[config.mk]
export PLATFORM = ihp-sg13g2
export DESIGN_NAME = pipe_stage_hs
export DESIGN_NICKNAME = d
export VERILOG_FILES = /design/src/rtl/pipe_pkg.sv /design/src/rtl/pipe_slot.sv /design/src/rtl/pipe_stage_hs.sv
export SDC_FILE = /design/constraint.sdc
export NUM_CORES = 1
export LEC_CHECK = 0
export BUFFER_PORTS_ARGS = -buffer_cell sg13g2_buf_2
export CAP_MARGIN = 15
export CORE_ASPECT_RATIO = 0.9
export CORE_UTILIZATION = 50
export CTS_BUF_LIST = sg13g2_buf_4 sg13g2_buf_8 sg13g2_buf_16
export DETAILED_ROUTE_END_ITERATION = 6
export GPL_ROUTABILITY_DRIVEN = 0
export GPL_TIMING_DRIVEN = 0
export PLACE_DENSITY = 0.77
export SYNTH_ARGS = -nofsm -noshare
export SYNTH_HDL_FRONTEND = slang
export SYNTH_SLANG_ARGS = --single-unit
[constraint.sdc]
create_clock -name clock -period 1.3 [get_ports clock]
set_clock_uncertainty 0.15 [all_clocks]
set_input_delay 0.26 -clock clock [delete_from_list [all_inputs] [get_ports clock]]
set_output_delay 0.26 -clock clock [all_outputs]
set_load 0.02 [all_outputs]
[src/rtl/pipe_pkg.sv]
// pipe_pkg
// Shared definitions for the pipeline stage register.
// The state encoding doubles as the held-beat count, so the stage can drive
// its occupancy output straight from the state register in either mode.
package pipe_pkg;

    typedef enum logic [1:0] {
        ST_EMPTY = 2'd0,
        ST_ONE   = 2'd1,
        ST_FULL  = 2'd2
    } pipe_state_e;

    localparam int unsigned PIPE_MAX_OCC = 2;

endpackage : pipe_pkg

[src/rtl/pipe_slot.sv]
// pipe_slot
// WIDTH-bit payload register with load enable and synchronous active-low
// reset to RESET_VAL.
//
// Ports:
//   clock   in   rising-edge clock
//   reset   in   synchronous active-low reset
//   load_i  in   capture data_i at the next edge
//   data_i  in   WIDTH  payload to capture
//   data_o  out  WIDTH  held payload
module pipe_slot #(
    parameter int unsigned       WIDTH     = 32,
    parameter logic [WIDTH-1:0]  RESET_VAL = '0
) (
    input  logic             clock,
    input  logic             reset,
    input  logic             load_i,
    input  logic [WIDTH-1:0] data_i,
    output logic [WIDTH-1:0] data_o
);

    logic [WIDTH-1:0] data_q;
    logic [WIDTH-1:0] data_d;

    assign data_d = load_i ? data_i : data_q;

    always_ff @(posedge clock) begin
        if (!reset) begin
            data_q <= RESET_VAL;
        end else begin
            data_q <= data_d;
        end
    end

    assign data_o = data_q;

endmodule : pipe_slot

[src/rtl/pipe_stage_hs.sv]
// pipe_stage_hs
// Pipeline stage register with valid/ready handshake and synchronous flush.
// SKID=1: two-entry skid buffer, in_ready decoded from the state register only.
// SKID=0: single register, in_ready passes out_ready through combinationally
//         (this out_ready -> in_ready path is the known critical path).
//
// State | meaning
// ------+--------------------------------------------------------------
// EMPTY | no beat held
// ONE   | one beat held in main, presented on out_data
// FULL  | main presented, second beat waiting in skid (SKID=1 only)
//
// Ports:
//   clock      in   rising-edge clock
//   reset      in   synchronous active-low reset
//   flush      in   squash all held beats
//   in_valid   in   upstream beat present
//   in_ready   out  stage accepts a beat this cycle
//   in_data    in   WIDTH  upstream payload
//   out_valid  out  out_data holds a valid beat
//   out_ready  in   downstream consumes the beat this cycle
//   out_data   out  WIDTH  payload to the next stage
//   occupancy  out  2  number of held beats
module pipe_stage_hs
    import pipe_pkg::*;
#(
    parameter int unsigned       WIDTH     = 32,
    parameter bit                SKID      = 1'b1,
    parameter logic [WIDTH-1:0]  RESET_VAL = '0
) (
    input  logic             clock,
    input  logic             reset,
    input  logic             flush,
    input  logic             in_valid,
    output logic             in_ready,
    input  logic [WIDTH-1:0] in_data,
    output logic             out_valid,
    input  logic             out_ready,
    output logic [WIDTH-1:0] out_data,
    output logic [1:0]       occupancy
);

    pipe_state_e      state_q;
    pipe_state_e      state_d;
    logic             accept;
    logic             rel;
    logic             main_load;
    logic             main_from_skid;
    logic             skid_load;
    logic [WIDTH-1:0] main_d;
    logic [WIDTH-1:0] skid_data;

    assign accept = in_valid && in_ready;
    assign rel    = out_valid && out_ready;

    always_comb begin
        if (SKID) begin
            in_ready = (state_q != ST_FULL);
        end else begin
            in_ready = (state_q == ST_EMPTY) || out_ready;
        end
    end

    // With SKID=0 the ONE state never sees accept-without-release, because
    // in_ready is low whenever the beat is stalled; FULL is unreachable.
    always_comb begin
        state_d        = state_q;
        main_load      = 1'b0;
        main_from_skid = 1'b0;
        skid_load      = 1'b0;
        if (flush) begin
            state_d = ST_EMPTY;
        end else begin
            case (state_q)
                ST_EMPTY: begin
                    if (accept) begin
                        state_d   = ST_ONE;
                        main_load = 1'b1;
                    end
                end
                ST_ONE: begin
                    if (accept && rel) begin
                        main_load = 1'b1;
                    end else if (accept) begin
                        state_d   = ST_FULL;
                        skid_load = 1'b1;
                    end else if (rel) begin
                        state_d = ST_EMPTY;
                    end
                end
                ST_FULL: begin
                    if (rel) begin
                        state_d        = ST_ONE;
                        main_load      = 1'b1;
                        main_from_skid = 1'b1;
                    end
                end
                default: begin
                    state_d = ST_EMPTY;
                end
            endcase
        end
    end

    always_ff @(posedge clock) begin
        if (!reset) begin
            state_q <= ST_EMPTY;
        end else begin
            state_q <= state_d;
        end
    end

    assign main_d = main_from_skid ? skid_data : in_data;

    pipe_slot #(
        .WIDTH     (WIDTH),
        .RESET_VAL (RESET_VAL)
    ) u_main (
        .clock  (clock),
        .reset  (reset),
        .load_i (main_load),
        .data_i (main_d),
        .data_o (out_data)
    );

    generate
        if (SKID) begin : g_skid
            pipe_slot #(
                .WIDTH     (WIDTH),
                .RESET_VAL (RESET_VAL)
            ) u_skid (
                .clock  (clock),
                .reset  (reset),
                .load_i (skid_load),
                .data_i (in_data),
                .data_o (skid_data)
            );
        end else begin : g_no_skid
            logic unused_skid_load;
            assign unused_skid_load = skid_load;
            assign skid_data        = RESET_VAL;
        end
    endgenerate

    assign out_valid = (state_q != ST_EMPTY);
    assign occupancy = state_q;

endmodule : pipe_stage_hs
==> flow_summary.rst, run 1 <==
.. list-table::
   :header-rows: 1

   * - Metric
     - Value
   * - Area of the die
     - 21700 sq um
   * - Area added between synthesis and finish
     - 61.0%
   * - Worst setup EP type
     - flip-flop
   * - Transition at the pin with the smallest max-transition slack
     - roughly 0.33 ns
   * - All-Layer GR Usage
     - around a tenth
   * - Post-synth cell types
     - 22
   * - Switch share
     - ~18%
   * - Max-slew headroom
     - 86.9%
   * - Average routed wire per standard cell
     - roughly 29 microns
   * - Buffer cell driving the clock tree root
     - sg13g2_buf_4
   * - Fin. Hold Viols
     - 0
   * - Average size of a mapped cell
     - 18.3 sq um
   * - Netlist area before placement
     - 6290 sq um
   * - Count of state elements after synthesis
     - between 60 and 70
   * - Type of the worst setup path
     - flip-flop to flip-flop
   * - Slowest cell delay on critical path
     - about 0.21 ns
   * - Count of pins over their slew limit
     - 0
   * - Starting utilization of the core area
     - a little over half
   * - Portion of total power attributed to the clock network
     - 42.8%
   * - Arr. time, crit path
     - ~1.7 ns
   * - Min cycle time layout
     - 1.52 ns
   * - Number of max-fanout violations in the final report
     - 1
   * - NumNets Final
     - 627
   * - Net Sw Power
     - about 1.1 mW
   * - Top cells by instance count after synthesis
     - sg13g2_dfrbpq_1 (66), sg13g2_nand2b_1 (34), sg13g2_o21ai_1 (33)
   * - Worst path required time
     - approximately 1.5 ns
   * - Most frequently used cell type in the post-synthesis netlist
     - sg13g2_dfrbpq_1
   * - Element type at the critical path start
     - flip-flop
   * - Sum of internal, switching and leakage power
     - 6.29 mW
   * - Clock tree from TritonCTS
     - done
   * - Static leakage
     - 240 nW
   * - CTS Sinks
     - between 60 and 70
   * - Part of the Yosys area used for sequential elements
     - 51.4%
   * - H-Tree Depth
     - 4
   * - Ordered list of cells on the worst path
     - buf_2, buf_2, mux2_2, a22oi_1, buf_2, buf_8, buf_16, buf_16, nand3b_1, and3_1
   * - Largest buffer count on any clock path
     - 2
   * - Number of warnings printed during yosys synthesis
     - 1
   * - Top post-synthesis cells by area
     - sg13g2_dfrbpq_1 (51%), sg13g2_mux2_1 (8.7%), sg13g2_and3_1 (6.5%)
   * - Floorplan Core Area
     - roughly 12000 sq um
   * - Maximum number of pins on one net before global-route repair
     - 17
   * - Top cell type's share of synthesized area
     - 51.4%
   * - Detailed-route DRC error count
     - 0
   * - Slowest stage cell, crit path
     - sg13g2_dfrbpq_2
   * - Post-Synthesis Cells
     - approximately 340
   * - Tap Cells
     - 0
   * - Run status
     - finished, violations left
   * - GR Overflow Total
     - 0
   * - Count of antenna diodes in the layout
     - 0
   * - Power density cells
     - 622 nW/um^2
   * - Unrepaired setup endpoints after global routing
     - yes
   * - Via count
     - between 3k and 4k
   * - Cell mode on critical path
     - sg13g2_buf_2
   * - Peak clock frequency supported by timing
     - around 660 MHz
   * - Share of the cycle needed by the critical path after routing
     - 117%
   * - Least setup slack across all paths after layout
     - -0.221 ns
   * - Aggregate routed wire length
     - 17200 microns
   * - Horizontal extent of the die
     - 153 microns
   * - Worst-path fanout max
     - 8
   * - Site row count
     - 27
   * - Most common flop cell mapped by yosys
     - sg13g2_dfrbpq_1
   * - Residual antenna-violating net count after detailed routing
     - 0
   * - Clock latency on the worst-skew pair
     - 0.46 ns
   * - Clock transition at the registers of the reported paths
     - 0.04 ns
   * - Sequential Power Share
     - a little under half
   * - Ratio of routed vias to standard cells
     - ~6
   * - Fraction of final layout cells sized beyond drive strength 1
     - 24.4%
   * - Maximum vdd drop
     - 13.6 mV
   * - Number of CTS-inserted buffers
     - 17
   * - Number of global-route vias before repair
     - 3621
   * - Gate family responsible for the most delay along the worst path
     - buffers and inverters
   * - Fillers
     - 359
   * - Endpoints failing setup
     - 65
   * - Post-synth top area cell
     - sg13g2_dfrbpq_1
   * - Power Internal
     - 5.16 mW
   * - Total of buffers placed on input and output ports
     - 71
   * - Worst min-delay path category
     - primary input to flip-flop
   * - Height of the die
     - 141 microns
   * - Utilization after layout
     - 84.3%
   * - Number of antenna violations at the first check in global routing
     - 0
   * - Drt first pass iters
     - 4
   * - HPWL after detailed placement
     - 10100 microns
   * - Comb power frac
     - 11.3%
   * - Iteration-0 DRC count of the detailed router
     - 220
   * - Number of primary I/O pins
     - 73
   * - Global-route wire length before repair
     - 25500 microns
   * - Number of maximum-capacitance constraint violations
     - 0
   * - Violated checks
     - max-fanout violations, negative setup slack
   * - Critical path buffers and inverters
     - 6
per-layer routing:
layer   vias to the layer above  wire length (microns)  global-route usage, %
Metal4                        3                    839                  0.455
Metal3                      147                   6850                   15.5
Metal5                        -                     41                      0
Metal2                     1683                   9510                   28.7
Metal1                     1684                      -                      -
registers in the layout, indices dropped and copies added (netlist names):
signal	flops
g_skid.u_skid.data_o	32
occupancy	2
u_main.data_o	32
cell usage in the layout, fill, tap and decap left out:
cell                  Yosys  final
sg13g2_a21oi_1            1      1
sg13g2_buf_1             27     39
sg13g2_buf_2              2     82
sg13g2_nand2b_2           1      1
sg13g2_o21ai_1           33     33
sg13g2_nor2b_2            0      2
sg13g2_a22oi_1            2      2
sg13g2_mux2_1            30     30
sg13g2_inv_2              0      1
sg13g2_inv_1              4     16
sg13g2_tiehi              1     66
sg13g2_nand2b_1          34     34
sg13g2_and3_1            32     32
sg13g2_buf_16             0     33
sg13g2_buf_8              3     15
sg13g2_dfrbpq_2           0      2
sg13g2_nor3_1             1      1
sg13g2_nand3_1           32     32
sg13g2_nor2_1             2      2
sg13g2_nand2_1            2      2
sg13g2_nand3b_1          32     32
sg13g2_dfrbpq_1          66     64
sg13g2_nor2b_1            3      1
sg13g2_mux2_2             3      3
sg13g2_inv_4              0      1
sg13g2_nor4_2             1      1
sg13g2_and2_1            32     32
sg13g2_buf_4              0      6
sg13g2_dlygate4sd3_1      0     36
worst paths after layout:
| path | depth (start not counted) | from | to | slack, ns |
|---|---|---|---|---|
| worst max register to register | 10 | occupancy[1]$_SDFFE_PP0P_ | u_main.data_o[24]$_SDFFE_PN0P_ | -0.22 |
| worst min register to register | 2 | u_main.data_o[3]$_SDFFE_PN0P_ | u_main.data_o[3]$_SDFFE_PN0P_ | 0.22 |
| worst max-delay path | 10 | occupancy[1]$_SDFFE_PP0P_ | u_main.data_o[24]$_SDFFE_PN0P_ | -0.22 |
| worst min-delay path | 5 | out_ready | occupancy[0]$_SDFFE_PP0P_ | 0.06 |
stage by stage:
stage	setup TNS, ns	setup slack, ns	hold WS [ns]	cell area (sq um)	cells
global route	-10.71	-0.259	0.0254	10100	602
detailed placement	-27.21	-0.523	0.204	7610	508
CTS	-5.09	-0.208	0.0205	10100	599
finish	-7.50	-0.221	0.0590	10100	602
global placement	-15.27	-0.267	0.203	7400	480
floorplan	-0.497	-0.0166	0.169	6760	409
what timing repair did:
| item | in CTS | in global routing |
|---|---|---|
| pin swaps | 7 | 13 |
| setup buffers | 25 | 7 |
| resized for setup | 97 | 18 |
| endpoints found under the hold margin | 66 | 0 |
| setup endpoints to repair | 65 | 67 |
| hold buffers | 36 | 0 |
cell families (layout without fill, tap and decap cells):
| logic type | count (synthesis) | after routing | share of synthesized area [%] |
|---|---|---|---|
| AND/OR/NAND/NOR | 172 | 172 | 28.7 |
| flip-flops | 66 | 66 | 51.4 |
| AO/OA/AOI/OAI | 36 | 36 | 5.25 |
| buffers and inverters | 36 | 229 | 4.88 |
| multiplexers | 33 | 33 | 9.61 |
| other | 1 | 66 | 0.115 |
power by group through the flow:
stage	Sequential, mW	Combinational (mW)	Clock [mW]
after global routing	2.90	0.752	2.82
after detailed placement	2.91	0.460	0
after CTS	2.89	0.677	2.70
final	2.89	0.709	2.69
after global placement	2.91	0.437	0
after floorplan	2.96	0.228	0
worst reg2reg max path: stages (launching register included):
cell,delay [ns]
sg13g2_dfrbpq_2,0.21
sg13g2_buf_2,0.08
sg13g2_buf_2,0.07
sg13g2_mux2_2,0.18
sg13g2_a22oi_1,0.10
sg13g2_buf_2,0.13
sg13g2_buf_8,0.11
sg13g2_buf_16,0.08
sg13g2_buf_16,0.07
sg13g2_nand3b_1,0.08
sg13g2_and3_1,0.14
cell type report:
type,count,area [sq um],share of cell area [%]
flip-flops and latches,66,3240,32.0
multi-input cells,241,2750,27.1
repair buffers,164,2340,23.2
clock buffers,17,740,7.32
tie cells,66,479,4.73
plain buffers,30,468,4.63
clock inverters,14,76.2,0.753
inverters,4,29.0,0.287
Note: power is estimated with default switching activity, not from simulation.
==> inputs of run 2 (changes only) <==
--- a/config.mk
+++ b/config.mk
@@ -17,3 +17,4 @@
 export SYNTH_ARGS = -nofsm -noshare
 export SYNTH_HDL_FRONTEND = slang
+export SYNTH_HIERARCHICAL = 1
 export SYNTH_SLANG_ARGS = --single-unit
==> constraint.sdc (replaced) <==
create_clock -name clock -period 1.3 [get_ports clock]
set_clock_uncertainty 0.15 [all_clocks]
set_input_delay 0.065 -clock clock [delete_from_list [all_inputs] [get_ports clock]]
set_output_delay 0.065 -clock clock [all_outputs]
set_load 0.02 [all_outputs]
==> run 2 against run 1 <==
Effect of this change:
- the flow still finishes with violations (max-fanout violations, negative setup slack)
- first-iteration DRC count down 51%
- maximum frequency up 7.2%
- sequential share of layout area up 1.3 points
- via count down 26%
- clock power about the same
- global-route usage down 2.4 points
- synthesized area down 0.35%
- register-to-register slack better by 0.10 ns
- flip-flop and latch count unchanged
- combinational power down 24%
- critical path depth unchanged
- die area down 0.26%
- critical path type unchanged
- largest power group unchanged
==> flow_summary.rst, run 2 <==
.. list-table::
   :header-rows: 1

   * - Metric
     - Value
   * - Routed length on Metal2
     - about 7500 microns
   * - Post-Synthesis Cells
     - 268
   * - Worst hold path startpoint
     - in_data[1]
   * - Run status
     - finished, violations left
   * - Cell mode on critical path
     - sg13g2_buf_16
   * - Largest buffer count on any clock path
     - 2
   * - Worst reg-to-reg setup slack
     - -0.12 ns
   * - Area of the die
     - 21600 sq um
   * - H-Tree Depth
     - 4
   * - Maximum number of pins on one net before global-route repair
     - 17
   * - Maximum vdd drop
     - 8.20 mV
   * - Horizontal extent of the die
     - roughly 150 microns
   * - Buffer cell driving the clock tree root
     - sg13g2_buf_4
   * - Netlist area before placement
     - 6260 sq um
   * - Starting utilization of the core area
     - 52.2%
   * - Post-synth cell types
     - 21
   * - Setup TNS Final
     - -2.20 ns
   * - Number of maximum-capacitance constraint violations
     - 0
   * - Worst setup EP type
     - flip-flop
   * - Cell count of the worst hold path
     - 4
   * - Total of buffers placed on input and output ports
     - 72
   * - Max-slew headroom
     - 86.7%
   * - Type of the worst setup path
     - flip-flop to flip-flop
   * - Share of the cycle needed by the critical path after routing
     - 109%
   * - Top cell type's share of synthesized area
     - just over 50%
   * - Peak clock frequency supported by timing
     - 705 MHz
   * - GR Overflow Total
     - 0
   * - Via count
     - 2608
   * - Site row count
     - 27
   * - Ratio of routed vias to standard cells
     - 4.92
   * - Setup slack at placement
     - -0.437 ns
   * - Power density cells
     - ~630 nW/um^2
   * - All-Layer GR Usage
     - 8.33%
   * - Detailed-route DRC error count
     - 0
   * - Global-route wire length before repair
     - 19400 microns
   * - DR WL Metal4
     - around 190 microns
   * - RR Endpoint
     - u_main/data_o[14]$_SDFFE_PN0P_
   * - Unrepaired setup endpoints after global routing
     - yes
   * - Slowest cell delay on critical path
     - 0.20 ns
   * - Residual antenna-violating net count after detailed routing
     - 0
   * - Top post-synthesis cells by area
     - sg13g2_dfrbpq_1 (52%), sg13g2_mux2_1 (26%), sg13g2_and2_1 (9.4%)
   * - Worst R2R Start
     - occupancy[1]$_SDFFE_PP0P_
   * - Average routed wire per standard cell
     - 24.1 microns
   * - Worst min-delay path category
     - primary input to flip-flop
   * - Min cycle time layout
     - 1.42 ns
   * - Area post-placement
     - approximately 7500 sq um
   * - Metal3 WL post-DR
     - 5030 microns
   * - Height of the die
     - 141 microns
   * - Count of antenna diodes in the layout
     - 0
   * - Number of global-route vias before repair
     - 2869
   * - CTS Sinks
     - 66
   * - Static leakage
     - 255 nW
   * - Endpoint of the worst hold-timing path
     - g_skid.u_skid/data_o[1]$_SDFFE_PN0P_
   * - Final std cell area, no fill
     - 9710 sq um
   * - Most used cells in the layout excluding fill and tap cells
     - sg13g2_mux2_1 (90), sg13g2_buf_2 (83), sg13g2_tiehi (66)
   * - Drt first pass iters
     - 4
   * - Iteration-0 DRC count of the detailed router
     - 107
   * - Element type at the critical path start
     - flip-flop
   * - Post-synth top area cell
     - sg13g2_dfrbpq_1
   * - Least setup slack across all paths after layout
     - -0.119 ns
   * - Number of warnings printed during yosys synthesis
     - 5
   * - Top cells by instance count after synthesis
     - sg13g2_mux2_1 (90), sg13g2_dfrbpq_1 (66), sg13g2_and2_1 (65)
   * - HPWL after detailed placement
     - 8160 microns
   * - Worst-path fanout max
     - 8
   * - Most common flop cell mapped by yosys
     - sg13g2_dfrbpq_1
   * - Count of state elements after synthesis
     - 66
   * - Arr. time, crit path
     - between 1.5 and 2 ns
   * - Number of antenna violations at the first check in global routing
     - 0
   * - Clock latency on the worst-skew pair
     - ~0.46 ns
   * - Endpoints failing setup
     - 47
   * - Gate family responsible for the most delay along the worst path
     - buffers and inverters
   * - Transition at the pin with the smallest max-transition slack
     - 0.334 ns
   * - Clock transition at the registers of the reported paths
     - 0.04 ns
   * - Worst path required time
     - 1.49 ns
   * - Fin Hold WS
     - around 0.1 ns
   * - Tap Cells
     - 0
   * - Slowest stage cell, crit path
     - sg13g2_dfrbpq_2
   * - Most common library cell in the layout ignoring fill and taps
     - sg13g2_mux2_1
   * - Floorplan Core Area
     - 12000 sq um
   * - Area added between synthesis and finish
     - 55.1%
   * - Fraction of final layout cells sized beyond drive strength 1
     - 26.8%
   * - Count of pins over their slew limit
     - 0
   * - Ordered list of cells on the worst path
     - nor2b_2, buf_1, buf_1, nand2_2, a21oi_2, buf_16, buf_16, buf_16, mux2_1, and2_1
   * - Violated checks
     - max-fanout violations, negative setup slack
   * - Path depth of the worst reg2reg path
     - 10
   * - Most frequently used cell type in the post-synthesis netlist
     - sg13g2_mux2_1
   * - NumNets Final
     - 555
   * - Fin. Hold Viols
     - 0
   * - Number of CTS-inserted buffers
     - 17
   * - Number of primary I/O pins
     - 73
   * - Number of max-fanout violations in the final report
     - 1
   * - Average size of a mapped cell
     - 23.4 sq um
   * - Clock tree from TritonCTS
     - done
   * - Part of the Yosys area used for sequential elements
     - around half
   * - Aggregate routed wire length
     - 12800 microns
   * - Critical path buffers and inverters
     - 5
-- run 2: cell count changes after synthesis, moves of 2 or more --
| cell | before | now |
|---|---|---|
| sg13g2_a21oi_1 | 1 | 3 |
| sg13g2_tiehi | 1 | 3 |
| sg13g2_and2_1 | 32 | 65 |
| sg13g2_nand3b_1 | 32 | 0 |
| sg13g2_buf_16 | 0 | 8 |
| sg13g2_and3_1 | 32 | 0 |
| sg13g2_nand3_1 | 32 | 1 |
| sg13g2_nand2b_1 | 34 | 0 |
| sg13g2_o21ai_1 | 33 | 1 |
| sg13g2_mux2_1 | 30 | 90 |
| sg13g2_buf_1 | 27 | 6 |
| sg13g2_mux2_2 | 3 | 6 |
-- run 2: worst max path at each step --
stage / from / end / slack [ns] / cells past startpoint
global placement: occupancy[0]$_SDFFE_PP0P_ / u_main/data_o[17]$_SDFFE_PN0P_ / -0.12 / 6
floorplan: occupancy[0]$_SDFFE_PP0P_ / u_main/data_o[29]$_SDFFE_PN0P_ / -0.1 / 6
global route: occupancy[1]$_SDFFE_PP0P_ / u_main/data_o[14]$_SDFFE_PN0P_ / -0.19 / 10
detailed placement: occupancy[0]$_SDFFE_PP0P_ / u_main/data_o[7]$_SDFFE_PN0P_ / -0.44 / 7
finish: occupancy[1]$_SDFFE_PP0P_ / u_main/data_o[14]$_SDFFE_PN0P_ / -0.12 / 10
CTS: occupancy[1]$_SDFFE_PP0P_ / occupancy[0]$_SDFFE_PP0P_ / 0.002 / 13
-- run 2: area by class of cell --
class | count | area, sq um
buffer | 18 | 472
clock buffer | 17 | 740
clock inverter | 14 | 76.2
fill | 411 | 2290
inverter | 3 | 16.3
multi-input combinational | 177 | 2530
sequential | 66 | 3240
tie | 66 | 479
timing repair buffer | 169 | 2170
-- run 2: where the power goes --
group          total [mW]  switching (mW)  internal, mW
combinational       0.542           0.210         0.332
sequential           2.85          0.0231          2.83
clock                2.69           0.776          1.91
-- run 2: cells by family (layout without fill, tap and decap cells) --
family          count (synthesis)  in the layout  synth area share (%)
simple gates                   76             76                  11.1
flops                          66             66                  51.6
other cells                     3             66                 0.348
compound gates                  5              5                 0.753
buf+inv                        22            221                  8.17
mux                            96             96                  28.0
-- run 2: repair_timing --
action | CTS | global route
setup buffers | 29 | 21
gates cloned | 0 | 0
pin swaps | 6 | 5
hold buffers | 39 | 0
endpoints found under the setup margin | 62 | 57
gates resized for setup | 36 | 21
endpoints found under the hold margin | 66 | 0
-- run 2: worst min-delay path, stage by stage --
cell and delay (ns):
sg13g2_dlygate4sd3_1 0.34, sg13g2_buf_2 0.08, sg13g2_mux2_1 0.09, sg13g2_and2_1 0.08
-- run 2: routing by layer --
metal,GRT usage [%],vias to the layer above,part of all wire (%)
Metal5,0,-,0
Metal4,0.411,0,1.5
Metal3,12.0,38,39
Metal2,22.4,1163,59
Metal1,-,1407,-
-- run 2: per-stage QoR --
step,instances,total power [mW],utilization [%]
global route,530,6.28,80.9
CTS,515,6.08,78.4
detailed placement,418,3.28,62.4
global placement,403,3.27,61.5
finish,530,6.08,80.9
floorplan,331,3.15,-
==> inputs of run 3 (changes only) <==
Settings changed: GPL_TIMING_DRIVEN 0 to default.
==> run 3 against run 2 <==
Effect of this change:
- the flow finishes with violations (max-fanout violations)
- count of clock-buffer cells in the layout unchanged
- die area unchanged
- cell count decreased by 4.5%
- critical path type unchanged
==> flow_summary.rst, run 3 (same netlist as run 2, synthesis figures left out) <==
.. list-table::
   :header-rows: 1

   * - Metric
     - Value
   * - Worst setup EP type
     - flip-flop
   * - Site row count
     - 27
   * - Gate family responsible for the most delay along the worst path
     - simple AND/OR/NAND/NOR gates
   * - Endpoints failing setup
     - 0
   * - Floorplan Core Area
     - 12000 sq um
   * - Cell mode on critical path
     - sg13g2_mux2_1
   * - Global-route wire length before repair
     - 17300 microns
   * - Detailed-route DRC error count
     - 0
   * - Path depth of the worst reg2reg path
     - 7
   * - Arr. time, crit path
     - 1.48 ns
   * - Cell count of the worst hold path
     - 3
   * - Worst path required time
     - 1.49 ns
   * - HPWL after detailed placement
     - 7790 microns
   * - Fin. Hold Viols
     - 0
   * - RR Endpoint
     - u_main/data_o[28]$_SDFFE_PN0P_
   * - Height of the die
     - roughly 140 microns
   * - Fraction of final layout cells sized beyond drive strength 1
     - 24.5%
   * - Clock tree from TritonCTS
     - done
   * - Utilization after layout
     - 75.1%
   * - Number of max-fanout violations in the final report
     - 1
   * - Number of antenna violations at the first check in global routing
     - 0
   * - Metal3 WL post-DR
     - 4540 microns
   * - Fin Hold WS
     - about 0.045 ns
   * - Buffer cell driving the clock tree root
     - sg13g2_buf_4
   * - Max-slew headroom
     - just under 90%
   * - Worst R2R Start
     - occupancy[0]$_SDFFE_PP0P_
   * - Endpoint of the worst hold-timing path
     - u_main/data_o[24]$_SDFFE_PN0P_
   * - Unrepaired setup endpoints after global routing
     - yes
   * - Starting utilization of the core area
     - 52.2%
   * - Type of the worst setup path
     - flip-flop to flip-flop
   * - Element type at the critical path start
     - flip-flop
   * - Slowest stage cell, crit path
     - sg13g2_dfrbpq_2
   * - Iteration-0 DRC count of the detailed router
     - roughly 120
   * - Most common library cell in the layout ignoring fill and taps
     - sg13g2_mux2_1
   * - Largest buffer count on any clock path
     - 2
   * - Average routed wire per standard cell
     - 22.4 microns
   * - Share of the cycle needed by the critical path after routing
     - 99.1%
   * - Setup TNS Final
     - 0 ns
   * - NumNets Final
     - 531
   * - Worst reg-to-reg setup slack
     - 0.01 ns
   * - DR WL Metal4
     - 152 microns
   * - Number of maximum-capacitance constraint violations
     - 0
   * - Worst hold path startpoint
     - reset
   * - Maximum number of pins on one net before global-route repair
     - 17
   * - Transition at the pin with the smallest max-transition slack
     - 0.325 ns
   * - CTS Sinks
     - 66
   * - Number of global-route vias before repair
     - ~2.6k
   * - Peak clock frequency supported by timing
     - 776 MHz
   * - Min cycle time layout
     - roughly 1.3 ns
   * - Maximum vdd drop
     - 13.1 mV
   * - Aggregate routed wire length
     - 11400 microns
   * - Via count
     - between 2k and 2.5k
   * - Clock transition at the registers of the reported paths
     - 0.04 ns
   * - Number of primary I/O pins
     - 73
   * - Horizontal extent of the die
     - roughly 150 microns
   * - Area added between synthesis and finish
     - 43.9%
   * - H-Tree Depth
     - 4
   * - Count of pins over their slew limit
     - 0
   * - Ordered list of cells on the worst path
     - nand2b_2, nor3_2, buf_8, buf_1, mux2_1, mux2_1, and2_1
   * - Slowest cell delay on critical path
     - 0.20 ns
   * - Source of the critical timing path
     - occupancy[0]$_SDFFE_PP0P_
   * - Tap Cells
     - 0
   * - Critical path buffers and inverters
     - 2
   * - Run status
     - finished, violations left
   * - Ratio of routed vias to standard cells
     - 4.85
   * - Clock latency on the worst-skew pair
     - 0.45 ns
   * - Worst min-delay path category
     - primary input to flip-flop
   * - Count of antenna diodes in the layout
     - 0
   * - Residual antenna-violating net count after detailed routing
     - 0
   * - Violated checks
     - max-fanout violations
   * - Drt first pass iters
     - 4
   * - Static leakage
     - 275 nW
   * - Total of buffers placed on input and output ports
     - 72
   * - Worst-path fanout max
     - 8
   * - Routed length on Metal2
     - 6660 microns
   * - Most used cells in the layout excluding fill and tap cells
     - sg13g2_mux2_1 (90), sg13g2_buf_2 (77), sg13g2_tiehi (66)
   * - All-Layer GR Usage
     - a little over 7%
   * - GR Overflow Total
     - 0
   * - Area of the die
     - ~22000 sq um
   * - Number of CTS-inserted buffers
     - 17
   * - Power density cells
     - 665 nW/um^2
[run 3: worst reg2reg max path, stage by stage, from the launching register on]
cell and delay [ns]:
sg13g2_dfrbpq_2 0.20, sg13g2_nand2b_2 0.13, sg13g2_nor3_2 0.12, sg13g2_buf_8 0.12
sg13g2_buf_1 0.11, sg13g2_mux2_1 0.17, sg13g2_mux2_1 0.11, sg13g2_and2_1 0.07
[run 3: per-layer routing]
layer,share of wire (%),vias up,global-route usage (%)
Metal5,0.035,-,0
Metal4,1.3,2,0
Metal3,40,27,10.4
Metal2,59,1067,19.7
Metal1,-,1357,-
[run 3: area by class of cell]
type                    count  area, sq um
inverters                   3         16.3
repair buffers            163         1950
clock inverters            14         76.2
tie cells                  66          479
multi-input cells         177         2520
fillers                   469         2990
clock buffers              17          740
flip-flops and latches     66         3240
[run 3: power breakdown]
| part | internal (mW) | switching, mW | total (mW) |
|---|---|---|---|
| Sequential | 2.83 | 0.0233 | 2.85 |
| Clock | 1.91 | 0.766 | 2.67 |
| Combinational | 0.278 | 0.186 | 0.464 |
| Total | 5.01 | 0.976 | 5.99 |
[run 3: worst max path at each step]
stage	to	slack [ns]	depth (start not counted)
after global placement	u_main/data_o[11]$_SDFFE_PN0P_	-0.0006	7
final	u_main/data_o[28]$_SDFFE_PN0P_	0.01	7
after CTS	g_skid.u_skid/data_o[2]$_SDFFE_PN0P_	-0.004	7
after detailed placement	u_main/data_o[14]$_SDFFE_PN0P_	-0.05	7
after floorplan	u_main/data_o[29]$_SDFFE_PN0P_	-0.1	6
after global routing	g_skid.u_skid/data_o[3]$_SDFFE_PN0P_	-0.05	7
[run 3: stage by stage]
step | worst slack, ns | cell area [sq um] | std cells | total power, mW
2_1_floorplan | -0.0970 | 6730 | 331 | 3.15
3_5_place_dp | -0.0510 | 7350 | 421 | 3.26
3_3_place_gp | -0.000602 | 7350 | 421 | 3.25
5_1_grt | -0.0501 | 9010 | 506 | 6.17
6_report | 0.0121 | 9010 | 506 | 5.99
4_1_cts | -0.00429 | 8810 | 490 | 6.01
[run 3: repair_timing]
item | in CTS | in global routing
hold buffers | 38 | 0
setup buffers | 0 | 16
setup endpoints to repair | 52 | 49
pin swaps | 1 | 6
gates cloned | 0 | 0
hold endpoints to repair | 66 | 0
gates resized for setup | 5 | 7
